File: config.mk
export PLATFORM = ihp-sg13g2
export DESIGN_NAME = instr_byte_assembler
export DESIGN_NICKNAME = d
export VERILOG_FILES = /design/src/rtl/instr_byte_assembler_pkg.sv /design/src/rtl/instr_byte_assembler.sv
export SDC_FILE = /design/constraint.sdc
export NUM_CORES = 1
export LEC_CHECK = 0
export ABC_AREA = 1
export BUFFER_PORTS_ARGS = -buffer_cell sg13g2_buf_2
export CAP_MARGIN = 20
export CORE_MARGIN = 20
export CORE_UTILIZATION = 50
export DETAILED_ROUTE_END_ITERATION = 8
export GPL_ROUTABILITY_DRIVEN = 1
export GPL_TIMING_DRIVEN = 1
export PLACE_DENSITY = 0.8
export SLEW_MARGIN = 20
export SYNTH_ARGS = -nofsm -noshare
export SYNTH_HDL_FRONTEND = slang
export SYNTH_SLANG_ARGS = --single-unit
File: constraint.sdc
create_clock -name clk -period 2.31 [get_ports clk]
set_input_delay 0.231 -clock clk [delete_from_list [all_inputs] [get_ports clk]]
set_output_delay 0.231 -clock clk [all_outputs]
set_load 0.02 [all_outputs]
File: src/rtl/instr_byte_assembler_pkg.sv
// Shared core definitions: reset instruction and byte-lane index type.
package instr_byte_assembler_pkg;

    // RV32I canonical NOP: addi x0, x0, 0
    localparam logic [31:0] RV32_NOP = 32'h0000_0013;

    // Index of a byte lane within a 32-bit instruction word
    typedef logic [1:0] byte_idx_t;

    localparam byte_idx_t LAST_BYTE = 2'd3;

endpackage

File: src/rtl/instr_byte_assembler.sv
// Packs a little-endian byte stream into 32-bit instruction words with a
// one-deep output register and valid/ready handshakes on both sides.
module instr_byte_assembler
    import instr_byte_assembler_pkg::*;
#(
    parameter logic [31:0] RESET_INSTR = RV32_NOP
) (
    input  logic        clk,
    input  logic        rst,
    input  logic [7:0]  byte_in,
    input  logic        byte_valid,
    output logic        byte_ready,
    input  logic        sync,
    output logic [31:0] instr,
    output logic        instr_valid,
    input  logic        instr_ready,
    output logic [1:0]  byte_cnt
);

    byte_idx_t   cnt_q;
    logic [23:0] asm_q;
    logic [31:0] instr_q;
    logic        valid_q;

    logic        accept;
    logic        word_done;

    // Only the completing byte needs a free output slot; earlier lanes can
    // fill while the previous word is still waiting to be consumed.
    always_comb begin
        byte_ready = !sync && !rst &&
                     (cnt_q != LAST_BYTE || !valid_q || instr_ready);
        accept     = byte_valid && byte_ready;
        word_done  = accept && (cnt_q == LAST_BYTE);
    end

    // Byte counter and assembly lanes; sync restarts the word from lane 0.
    always_ff @(posedge clk) begin
        if (rst) begin
            cnt_q <= '0;
            asm_q <= '0;
        end else if (sync) begin
            cnt_q <= '0;
        end else if (accept) begin
            cnt_q <= cnt_q + 2'd1;
            case (cnt_q)
                2'd0:    asm_q[7:0]   <= byte_in;
                2'd1:    asm_q[15:8]  <= byte_in;
                2'd2:    asm_q[23:16] <= byte_in;
                default: asm_q        <= asm_q;
            endcase
        end
    end

    // Output word register: a completing word wins over a consume so a
    // back-to-back stream keeps instr_valid high without a bubble.
    always_ff @(posedge clk) begin
        if (rst) begin
            instr_q <= RESET_INSTR;
            valid_q <= 1'b0;
        end else if (word_done) begin
            instr_q <= {byte_in, asm_q};
            valid_q <= 1'b1;
        end else if (instr_ready && valid_q) begin
            valid_q <= 1'b0;
        end
    end

    assign instr       = instr_q;
    assign instr_valid = valid_q;
    assign byte_cnt    = cnt_q;

endmodule

; ---- Yosys cells after proc, flatten, opt, wreduce, memory -nomap -nowiden
; Cells that the tools add are included.
[classes]
n_eq_ne = 4
add_sub_neg = 1
n_lt_le_gt_ge = 0
n_mul = 0
bitwise = 1
div_mod_pow = 0
muxes = 2
n_reduce_logical = 16
n_shift = 0
[ops]
columns = operator, count
row1 = 3-bit AND reduction, 3
row2 = 1-bit logical AND, 5
row3 = 2-bit equality test (second input constant), 2
row4 = 1-bit logical NOT, 3
row5 = 2-bit by 1-bit adder with 2-bit output (second input constant), 1
row6 = 2-bit by 1-bit equality test with 1-bit output (second input constant), 1
row7 = 2-bit logical NOT, 1
row8 = 1-bit logical OR, 2
row9 = 1-bit 2-to-1 mux, 2
row10 = 2-bit inequality test (second input constant), 1
row11 = 2-bit nonzero test, 1
row12 = 2-bit OR reduction, 1
row13 = 1-bit NOT, 1
[totals]
romBits = 0
word_cells = 30
ff_bits = 59
memories = 0
output_inout_bits = 36
ram_bits = 0
in_bits = 13
latchBits = 0

; ---- Longest topological paths before layout
; Gate-level depths: netlist of the first run.
[depth]
ltp_word = 7
mapped_depth = 9
ltp_nobuf = 7

; ---- Worst setup path before layout of the first run
; OpenSTA, ideal clock, no wires.
[synth_timing]
path_type = input -> register
startpoint = input port rst
endpoint = register asm_q[3]
setup_ns = 0.121
cell_stages = 8
t_arrival_ns = 0.860
path_buffers = 2
required_time_ns = 2.189
setup_slack_ns = 1.329
cell_sequence = buf_4 > nor2_2 > inv_2 > nor3_2 > buf_8 > nand2_2 > nand2b_1 > nor2b_1
[synth_via]
elab_chain_cells = 5
[synth_rtl]
columns = item, line_no
row1 = from (decl), instr_byte_assembler.sv:9  ; input logic rst,
row2 = 1-bit logical NOT, instr_byte_assembler.sv:31  ; byte_ready = !sync && !rst &&
row3 = 1-bit logical AND (2 in a row), instr_byte_assembler.sv:31
row4 = 1-bit logical AND, instr_byte_assembler.sv:33  ; accept = byte_valid && byte_ready;
row5 = 3-bit AND reduction (no source line), n/a
row6 = to (signal assigned), instr_byte_assembler.sv:47  ; 2'd0: asm_q[7:0] <= byte_in;
row7 = to (signal assigned), instr_byte_assembler.sv:50  ; default: asm_q <= asm_q;
row8 = to (decl), instr_byte_assembler.sv:21  ; logic [23:0] asm_q;
; Several ways; a longest one is shown, not always the timed one.
; A chain may end at the register's enable or synchronous reset.

; ---- Final worst setup path of the first run
[layout_timing]
startpoint = register cnt_q[1] (netlist: byte_cnt[1])
endpoint = register instr_q[31] (netlist: instr[31])
[layout_via]
elab_chain_cells = 6
elab_cells_between_ends = 7
cone_classes = 2 x eq/ne / 5 x reduce/logical
[layout_rtl]
columns = item, line_no
row1 = from (decl), instr_byte_assembler.sv:20  ; byte_idx_t cnt_q;
row2 = from (signal assigned), instr_byte_assembler.sv:45  ; cnt_q <= cnt_q + 2'd1;
row3 = 2-bit inequality test, instr_byte_assembler.sv:32  ; (cnt_q != LAST_BYTE || !valid_q || instr_ready);
row4 = 1-bit logical OR (2 in a row), instr_byte_assembler.sv:32
row5 = 1-bit logical AND, instr_byte_assembler.sv:31
row6 = 1-bit logical AND, instr_byte_assembler.sv:33
row7 = 1-bit logical AND (*), instr_byte_assembler.sv:34  ; word_done = accept && (cnt_q == LAST_BYTE);
row8 = to (signal assigned), instr_byte_assembler.sv:62  ; instr_q <= {byte_in, asm_q};
row9 = to (decl), instr_byte_assembler.sv:22  ; logic [31:0] instr_q;
; Every way passes the cells marked *; elsewhere a longest branch is shown, timed or not.

==> results.txt, run 1 <==
status - finished with violations
failing checks - fanout limit
share of post-route cells with drive strength above 1 - 17.1%
area delta synth->final - 24.3%
FF-to-FF End - instr[31]$_SDFFE_PP0P_
ys flop type - dfrbpq_1
CP Max Fanout - 8
area leader, netlist - dfrbpq_1
RSZ-0062 raised after global routing - false
area occupied by multi-input gates - 1770 um2
kind of critical path - reg2reg
Synth cell types - 22
Power per Cell Area - 366 nW/um2
clock skew - 0.00376 ns
Arr. time, crit path - 1.57 ns
CTS tree - done
Via Count - 2156
critical path endpoint - instr[31]$_SDFFE_PP0P_
Die Ht - 140 um
Peak VDD IR - 2600 uV
setup TNS - 0 ns
CTS H-tree lvls - 4
Worst setup SP type - register
DPL Wire Length - 7000 um
Sequential cell area - 2890 um2
Clock Tree Buf Depth - 2
instance count on the critical path - 8
antenna violations before repair - 0
Hold Fails Final Rpt - 0
leakage - 225 nW
Num CTS Buffers - 17
syn_area_per_cell - 16.5 um2
CP max stage delay - 0.25 ns
routability cong. - 0.502
count of final setup violators - 0
Final Slew Violations - 0
Die W - 140 um
period utilization - 58.9%
cell area after synthesis - 4990 um2
die area - 19600 um2
Nets - 448
top-area cell type share of the netlist area - 57.9%
CP max-delay cell - dfrbpq_1
number of port buffers - 48
HP Class - in2reg
Clock Pin Slew Worst Setup and Hold Paths - 0.03 ns
CP delay by family, top - buffers and inverters
CP required - 2.52 ns
Routed WL per cell - 19.9 um
Clk Latency, worst-skew pair - 0.33 ns
num rows - 25
fill count - 496
worst path cell trace - nand2_1 > inv_1 > nand4_1 > buf_1 > buf_1 > buf_1 > nand2_1 > a21oi_1
RR Startpoint - byte_cnt[1]$_SDFFE_PP0P_
Boundary Pins - 49
critical path capture point type - register
min Tclk post-route - 1.36 ns
#FFs+latches synth - 59
largest net degree at the start of global routing - 17
Seq/Total Area, Yosys - 57.9%
total track usage - 6.59%
relative slew slack - 91.1%
Tap Cells - 0
Initial Util - 53.1%
Setup WS post-layout - 0.949 ns
GRT Residual Overflow - 0
final total power - 2.27 mW
CP most frequent cell - buf_1
Routed Antenna Nets - 0
top post-synthesis cells by count - 91 x nand2_1, 59 x dfrbpq_1, 30 x a21oi_1, 27 x nand3_1
Pre-Repair DR Iteration Count - 4
CORE AREA - 9390 um2
n_diodes - 0
Post-Route WL - 8740 um
most instantiated library cell after synthesis - nand2_1
Slew @ Worst Pin - 0.224 ns
yosys warns - 1
max-fanout violation count - 1
TritonCTS Sinks - 59
drt drc - 0
Worst Path Buf+Inv - 4
via/cell ratio - 4.92
clock root cell - buf_4
starting DRC count in detailed routing - 77
Post-CTS Hold Fix Bufs - 0
FF-to-FF setup slack - 0.95 ns
Mapped Cells - 303
post-CTS setup buffers - 0
Critical Path Source - byte_cnt[1]$_SDFFE_PP0P_
Resized Gates After CTS - 0
Fin Hold WS - 0.0869 ns
Synth area leaders - dfrbpq_1 58%, nand2_1 13%, a21oi_1 5.5%
Peak Freq - 0.735 GHz
first-pass GRT wire length - 14100 um
max_cap viols - 0
vias in the first global route - 2323
Reg2Reg Depth - 8
post-place setup slack - 0.868 ns
[flip-flops by register name, summed over array words and instances, names as in the netlist]
signal       count
instr           32
asm_q           24
byte_cnt         2
instr_valid      1
[routing by layer]
layer	GRT usage, %	vias up	wire length, um
Metal1	-	1220	-
Metal2	17.2	906	4940
Metal3	10.0	30	3620
Metal4	0.0477	0	176
Metal5	0	-	0
[kinds of logic after synthesis]
family,share of synthesized area [%]
and+or+nand+nor,30.1
DFF,57.9
buffers and inverters,6.36
AOI/OAI and AO/OA,5.45
other,0.145
[worst min path at each step]
stage	startpoint	endpoint	slack, ns	cells after the start
2_1_floorplan	asm_q[10]$_SDFFE_PP0P_	instr[10]$_SDFFE_PP0P_	0.28	2
3_3_place_gp	asm_q[9]$_SDFFE_PP0P_	instr[9]$_SDFFE_PP0P_	0.28	2
3_5_place_dp	asm_q[13]$_SDFFE_PP0P_	instr[13]$_SDFFE_PP0P_	0.29	2
4_1_cts	byte_in[6]	instr[30]$_SDFFE_PP0P_	0.07	3
5_1_grt	byte_in[6]	instr[30]$_SDFFE_PP0P_	0.07	3
6_report	byte_in[0]	instr[24]$_SDFFE_PP0P_	0.09	3
[cell type report]
class                      instances  area share (%)
tie                               59            6.90
multi-input combinational        212            28.6
timing repair buffer              71            9.71
clock buffer                      17            6.32
sequential                        59            46.6
inverter                          15            1.43
clock inverter                     5           0.439
[stage by stage]
step	std cells	instance area, um2	utilization, %
2_1_floorplan	361	5410	-
3_3_place_gp	416	5780	61.6
3_5_place_dp	416	5780	61.6
4_1_cts	438	6200	66.1
5_1_grt	438	6200	66.1
6_report	438	6200	66.1
[where the power goes]
part | total, mW | internal, mW | switching [mW]
registers | 1.39 | 1.38 | 0.00284
logic | 0.0662 | 0.0224 | 0.0438
clock network | 0.814 | 0.527 | 0.286
total | 2.27 | 1.93 | 0.333
[worst reg2reg max path, stage by stage (launching register included)]
cell	delay, ns
dfrbpq_1	0.25
nand2_1	0.10
inv_1	0.04
nand4_1	0.17
buf_1	0.20
buf_1	0.17
buf_1	0.17
nand2_1	0.07
a21oi_1	0.07
[layout by cell type (no fill, tap or decap), types with 3 or more instances in the layout]
master,Yosys,layout
a21oi_1,30,30
buf_1,5,23
buf_2,4,48
buf_8,6,16
dfrbpq_1,59,59
inv_1,13,18
nand2_1,91,91
nand2_2,3,3
nand2b_1,24,24
nand3_1,27,27
nor2_1,5,5
nor2_2,3,3
nor2b_1,24,24
tiehi,1,59
(Power assumes the default switching activity.)
==> run 2: changes to the inputs <==
--- a/config.mk
+++ b/config.mk
@@ -5,7 +5,7 @@
 export SDC_FILE = /design/constraint.sdc
 export NUM_CORES = 1
 export LEC_CHECK = 0
-export ABC_AREA = 1
+export ABC_AREA = 0
 export BUFFER_PORTS_ARGS = -buffer_cell sg13g2_buf_2
 export CAP_MARGIN = 20
 export CORE_MARGIN = 20
==> constraint.sdc (replaced) <==
create_clock -name clk -period 1.4 [get_ports clk]
set_input_delay 0.14 -clock clk [delete_from_list [all_inputs] [get_ports clk]]
set_output_delay 0.14 -clock clk [all_outputs]
set_load 0.02 [all_outputs]
==> run 2 against run 1 <==
The run still ends with fanout limit unresolved. Utilization down 0.55 points. First-iteration DRC count increased by 26%. Critical path depth did not move. Via count shrank 23%. Final area is 2.7% lower. Synthesized cell count decreased by 31%. Sequential cell count is the same. Cell count is 23% lower. Setup slack worse by 0.80 ns.
==> results.txt, run 2 <==
yosys warns - 1 (unchanged)
Via Count - 1659 (was 2156)
RSZ-0062 raised after global routing - false (unchanged)
RR Startpoint - byte_cnt[0]$_SDFFE_PP0P_ (was byte_cnt[1]$_SDFFE_PP0P_)
top post-synthesis cells by count - 59 x dfrbpq_1, 56 x mux2_1, 55 x nor2b_1, 6 x buf_1, 4 x buf_2 (was 91 x nand2_1, 59 x dfrbpq_1, 30 x a21oi_1, 27 x nand3_1)
Sequential cell area - 2890 um2 (unchanged)
relative slew slack - 89.5% (was 91.1%)
count of final setup violators - 0 (unchanged)
Clk Latency, worst-skew pair - 0.33 ns (about the same)
Critical Path Source - rst (was byte_cnt[1]$_SDFFE_PP0P_)
Synth cell types - 20 (was 22)
Worst setup SP type - input port (was register)
antenna violations before repair - 0 (unchanged)
max-fanout violation count - 1 (unchanged)
CP required - 1.61 ns (was 2.52 ns)
Post-Route WL - 7840 um (was 8740 um)
Die W - 138 um (was 140 um)
top-area cell type share of the netlist area - 60.4% (was 57.9%)
CTS tree - done (unchanged)
Fin Hold WS - 0.0360 ns (was 0.0869 ns)
failing checks - fanout limit (unchanged)
Arr. time, crit path - 1.46 ns (was 1.57 ns)
Cell Count, Final, Fillers Out - 339 (was 438)
critical path endpoint - instr[18]$_SDFFE_PP0P_ (was instr[31]$_SDFFE_PP0P_)
number of port buffers - 48 (unchanged)
Post-CTS Hold Fix Bufs - 1 (was 0)
syn_area_per_cell - 23.0 um2 (was 16.5 um2)
kind of critical path - in2reg (was reg2reg)
post-CTS setup buffers - 0 (unchanged)
FF-to-FF setup slack - 0.26 ns (was 0.95 ns)
Die Ht - 138 um (was 140 um)
Nets - 349 (was 448)
Boundary Pins - 49 (unchanged)
num rows - 25 (unchanged)
ys flop type - dfrbpq_1 (unchanged)
Clock Pin Slew Worst Setup and Hold Paths - 0.03 ns (about the same)
Mapped Cells - 208 (was 303)
max_cap viols - 0 (unchanged)
most instantiated library cell after synthesis - dfrbpq_1 (was nand2_1)
Peak Freq - 0.800 GHz
Final Slew Violations - 0 (unchanged)
Pre-Repair DR Iteration Count - 4 (unchanged)
total track usage - 5.90% (was 6.59%)
Metal4 wire length - 124 um (was 176 um)
Peak VDD IR - 4110 uV (was 2600 uV)
Metal2 Wirelength - 4560 um (was 4940 um)
n_diodes - 0 (unchanged)
first-pass GRT wire length - 12000 um (was 14100 um)
Reg2Reg Depth - 5 (was 8)
min Tclk post-route - 1.25 ns
Tap Cells - 0 (unchanged)
Power per Cell Area - 620 nW/um2 (was 366 nW/um2)
die area - 19000 um2 (was 19600 um2)
largest net degree at the start of global routing - 17 (unchanged)
DPL Wire Length - 6010 um (was 7000 um)
Routed WL per cell - 23.1 um (was 19.9 um)
GRT Residual Overflow - 0 (unchanged)
Initial Util - 52.0% (was 53.1%)
leakage - 233 nW (was 225 nW)
HP Class - in2reg (unchanged)
#FFs+latches synth - 59 (unchanged)
status - finished with violations (unchanged)
max reg flops - 32 (unchanged)
routability cong. - 0.511 (was 0.502)
cell area after synthesis - 4790 um2 (was 4990 um2)
CP Max Fanout - 8 (unchanged)
Hold Fails Final Rpt - 0 (unchanged)
Resized Gates After CTS - 0 (unchanged)
area delta synth->final - 26.0% (was 24.3%)
Slew @ Worst Pin - 0.264 ns (was 0.224 ns)
setup TNS - 0 ns (unchanged)
critical path capture point type - register (unchanged)
Clock Tree Buf Depth - 2 (unchanged)
vias in the first global route - 1797 (was 2323)
Synth area leaders - dfrbpq_1 60%, mux2_1 21%, nor2b_1 10% (was dfrbpq_1 58%, nand2_1 13%, a21oi_1 5.5%)
Num CTS Buffers - 17 (unchanged)
leading cell types in the layout, fill and taps excluded - 59 x dfrbpq_1, 59 x tiehi, 56 x mux2_1 (was 91 x nand2_1, 59 x dfrbpq_1, 59 x tiehi)
fill count - 455 (was 496)
share of post-route cells with drive strength above 1 - 19.8% (was 17.1%)
Metal3 WL - 3160 um (was 3620 um)
Routed Antenna Nets - 0 (unchanged)
TritonCTS Sinks - 59 (unchanged)
via/cell ratio - 4.89 (was 4.92)
starting DRC count in detailed routing - 97 (was 77)
top sig layer - Metal4 (unchanged)
FF-to-FF End - instr[6]$_SDFFE_PP0P_ (was instr[31]$_SDFFE_PP0P_)
drt drc - 0 (unchanged)
CORE AREA - 9210 um2 (was 9390 um2)
clock root cell - buf_4 (unchanged)
area occupied by multi-input gates - 1710 um2 (was 1770 um2)
clock skew - 0.00251 ns (was 0.00376 ns)
period utilization - 89.2%
Seq/Total Area, Yosys - 60.4% (was 57.9%)
area leader, netlist - dfrbpq_1 (unchanged)
CTS H-tree lvls - 4 (unchanged)
dpl cells - 316 (was 416)
==> run 2: cell count changes in the layout (fill, tap and decap cells not counted), sizes merged, moves of 2 or more <==
cell / before / now
and2: 0 / 2
nand2b: 24 / 1
nand3: 27 / 2
o21ai: 0 / 2
and4: 0 / 2
buf: 88 / 81
nor2: 8 / 3
nor2b: 25 / 55
nand2: 94 / 2
nor3: 2 / 0
a21oi: 30 / 2
or2: 0 / 3
inv: 20 / 7
mux2: 0 / 56
==> run 2: metrics by stage <==
step / worst slack, ns / util (%) / power (mW) / area, um2
6_report: 0.151 / 65.5 / 3.74 / 6030
5_1_grt: 0.0460 / 65.5 / 3.83 / 6030
4_1_cts: 0.161 / 65.5 / 3.76 / 6030
3_5_place_dp: 0.179 / 60.8 / 2.41 / 5600
3_3_place_gp: 0.234 / 60.8 / 2.41 / 5600
2_1_floorplan: 0.442 / - / 2.38 / 5210
==> run 2: worst max-delay path: stages <==
cell and delay (ns):
dlygate4sd3_1 0.35, buf_2 0.10, buf_1 0.14, buf_1 0.18, buf_1 0.19, buf_1 0.18, nor2b_1 0.06, mux2_1 0.12
==> run 2: routing by layer <==
metal	GRT usage, %	vias to the layer above
Metal1	-	946
Metal2	16.3	694
Metal3	8.33	19
Metal4	0	0
Metal5	0	-
==> run 2: worst min-delay path by stage <==
| stage | endpoint | cells after the start | start |
|---|---|---|---|
| after floorplan | byte_cnt[0]$_SDFFE_PP0P_ | 2 | byte_valid |
| after global placement | instr_valid$_SDFFE_PP0P_ | 2 | rst |
| after detailed placement | instr_valid$_SDFFE_PP0P_ | 2 | rst |
| after CTS | instr_valid$_SDFFE_PP0P_ | 3 | instr_ready |
| after global routing | asm_q[13]$_SDFFE_PP0P_ | 2 | byte_in[5] |
| final | asm_q[23]$_SDFFE_PP0P_ | 2 | byte_in[7] |
==> run 2: power breakdown <==
group	internal (mW)	switching, mW
Clock	0.869	0.478
Combinational	0.0360	0.0594
Sequential	2.29	0.00652
Total	3.20	0.544
==> run 2: final cells by class <==
type	instances	area share, %
inverter	2	0.180
sequential	59	47.9
clock buffer	17	6.50
multi-input combinational	132	28.4
timing repair buffer	65	9.44
clock inverter	5	0.451
tie	59	7.10
==> run 2: kinds of logic after synthesis <==
| group | synth area share [%] |
|---|---|
| mux | 21.2 |
| flops | 60.4 |
| compound gates | 0.758 |
| other cells | 0.152 |
| simple gates | 13.8 |
| buf+inv | 3.68 |
==> run 3: changes to the inputs <==
==> constraint.sdc (replaced) <==
create_clock -name clk -period 1.3 [get_ports clk]
set_input_delay 0.13 -clock clk [delete_from_list [all_inputs] [get_ports clk]]
set_output_delay 0.13 -clock clk [all_outputs]
set_load 0.02 [all_outputs]
==> run 3 against run 2 <==
The run still ends with fanout limit unresolved. Routed wire length is 1.1% higher. Clock skew is essentially flat. Sequential cell count is the same. Largest power group unchanged. Sequential power up 7%. Power increased by 7.7%. Sequential share of layout area barely moved. Cell count down 0.29%. Final area about the same. Die area unchanged. Register-to-register slack worse by 0.11 ns. Hold slack worse by 0.013 ns.
==> results.txt, run 3 (synthesis results as in run 2) <==
vias in the first global route - 1970 (was 1797)
Power per Cell Area - 668 nW/um2 (was 620 nW/um2)
Die Ht - 138 um (unchanged)
critical path capture point type - register (unchanged)
leakage - 231 nW (was 233 nW)
post-place setup slack - 0.126 ns (was 0.179 ns)
Resized Gates After CTS - 0 (unchanged)
post-layout util - 65.5% (about the same)
first-pass GRT wire length - 12700 um (was 12000 um)
area occupied by multi-input gates - 1710 um2 (unchanged)
dpl cells - 316 (unchanged)
Initial Util - 52.0% (unchanged)
setup TNS - 0 ns (unchanged)
total track usage - 6.15% (was 5.90%)
die area - 19000 um2 (unchanged)
Placed Area - 5610 um2 (was 5600 um2)
status - finished with violations (unchanged)
antenna violations before repair - 0 (unchanged)
Boundary Pins - 49 (unchanged)
CP delay by family, top - simple AND/OR/NAND/NOR gates (was buffers and inverters)
Clk Latency, worst-skew pair - 0.33 ns (about the same)
final total power - 4.03 mW (was 3.74 mW)
CP max stage delay - 0.26 ns (was 0.35 ns)
via/cell ratio - 5.03 (was 4.89)
fill count - 463 (was 455)
Clock Tree Buf Depth - 2 (unchanged)
CP max-delay cell - buf_1 (was dlygate4sd3_1)
relative slew slack - 89.3% (was 89.5%)
Die W - 138 um (unchanged)
Peak Freq - 0.869 GHz
area delta synth->final - 25.9% (was 26.0%)
count of final setup violators - 0 (unchanged)
Cell Count, Final, Fillers Out - 338 (was 339)
starting DRC count in detailed routing - 58 (was 97)
max reg flops - 32 (unchanged)
worst path cell trace - and2_1 > nand4_1 > buf_1 > mux2_1 (was dlygate4sd3_1 > buf_2 > buf_1 > buf_1 > buf_1 > buf_1 > nor2b_1 > mux2_1)
CTS H-tree lvls - 4 (unchanged)
Peak VDD IR - 3880 uV (was 4110 uV)
Slew @ Worst Pin - 0.268 ns (was 0.264 ns)
Worst Path Buf+Inv - 1 (was 6)
Routed Antenna Nets - 0 (unchanged)
Routed WL per cell - 23.4 um (was 23.1 um)
DPL Wire Length - 6020 um (was 6010 um)
num rows - 25 (unchanged)
routability cong. - 0.508 (was 0.511)
clock skew - 0.00279 ns (was 0.00251 ns)
post-CTS setup buffers - 0 (unchanged)
CP required - 1.51 ns (was 1.61 ns)
leading cell types in the layout, fill and taps excluded - 59 x dfrbpq_1, 59 x tiehi, 56 x mux2_1 (unchanged)
max-fanout violation count - 1 (unchanged)
fin area - 6030 um2 (about the same)
Clock Pin Slew Worst Setup and Hold Paths - 0.03 ns (about the same)
Via Count - 1700 (was 1659)
drt drc - 0 (unchanged)
Hold Fails Final Rpt - 0 (unchanged)
period utilization - 88.5%
Sequential cell area - 2890 um2 (unchanged)
Nets - 348 (was 349)
Arr. time, crit path - 1.36 ns (was 1.46 ns)
failing checks - fanout limit (unchanged)
Num CTS Buffers - 17 (unchanged)
Setup WS post-layout - 0.149 ns (was 0.151 ns)
share of post-route cells with drive strength above 1 - 20.7% (was 19.8%)
TritonCTS Sinks - 59 (unchanged)
min Tclk post-route - 1.15 ns
largest net degree at the start of global routing - 17 (unchanged)
kind of critical path - reg2reg (was in2reg)
Pre-Repair DR Iteration Count - 4 (unchanged)
Post-Route WL - 7920 um (was 7840 um)
CORE AREA - 9210 um2 (unchanged)
CTS tree - done (unchanged)
CP Max Fanout - 8 (unchanged)
Post-CTS Hold Fix Bufs - 0 (was 1)
Worst setup SP type - register (was input port)
Final Slew Violations - 0 (unchanged)
GRT Residual Overflow - 0 (unchanged)
Fin Hold WS - 0.0230 ns (was 0.0360 ns)
number of port buffers - 48 (unchanged)
n_diodes - 0 (unchanged)
max_cap viols - 0 (unchanged)
clock root cell - buf_4 (unchanged)
Tap Cells - 0 (unchanged)
HP Class - in2reg (unchanged)
RSZ-0062 raised after global routing - false (unchanged)
[run 3: changes by cell type in the layout (fill, tap and decap cells not counted)]
| cell | change |
|---|---|
| buf_4 | +1 |
| buf_1 | -3 |
| buf_2 | +2 |
| dlygate4sd3_1 | -1 |
[run 3: report_power, final]
group | switching, mW | internal (mW)
Combinational | 0.0642 | 0.0367
Clock | 0.515 | 0.937
Sequential | 0.00718 | 2.47
[run 3: path summary, 6_finish.rpt]
kind | from | end | slack, ns | depth (start not counted)
worst min-delay path | byte_in[4] | asm_q[12]$_SDFFE_PP0P_ | 0.02 | 2
worst min register to register | asm_q[14]$_SDFFE_PP0P_ | instr[14]$_SDFFE_PP0P_ | 0.31 | 1
worst max-delay path | byte_cnt[0]$_SDFFE_PP0P_ | instr[13]$_SDFFE_PP0P_ | 0.15 | 4
worst max register to register | byte_cnt[0]$_SDFFE_PP0P_ | instr[13]$_SDFFE_PP0P_ | 0.15 | 4
[run 3: final cells by class]
cell class,instances,share of cell area [%]
repair buffers,64,9.36
clock inverters,5,0.452
inverters,2,0.181
clock buffers,17,6.50
flip-flops and latches,59,48.0
multi-input cells,132,28.4
tie cells,59,7.10
[run 3: routing by layer]
metal   vias up  routed length (um)  global-route usage, %
Metal5        -                   0                      0
Metal2      746                4550                   15.8
Metal3       14                3320                   9.58
Metal4        0                  50                      0
Metal1      940                   -                      -
[run 3: worst register-to-register path, stage by stage (launching register included)]
cell and delay, ns:
dfrbpq_1 0.25, and2_1 0.13, nand4_1 0.21, buf_1 0.26
mux2_1 0.19
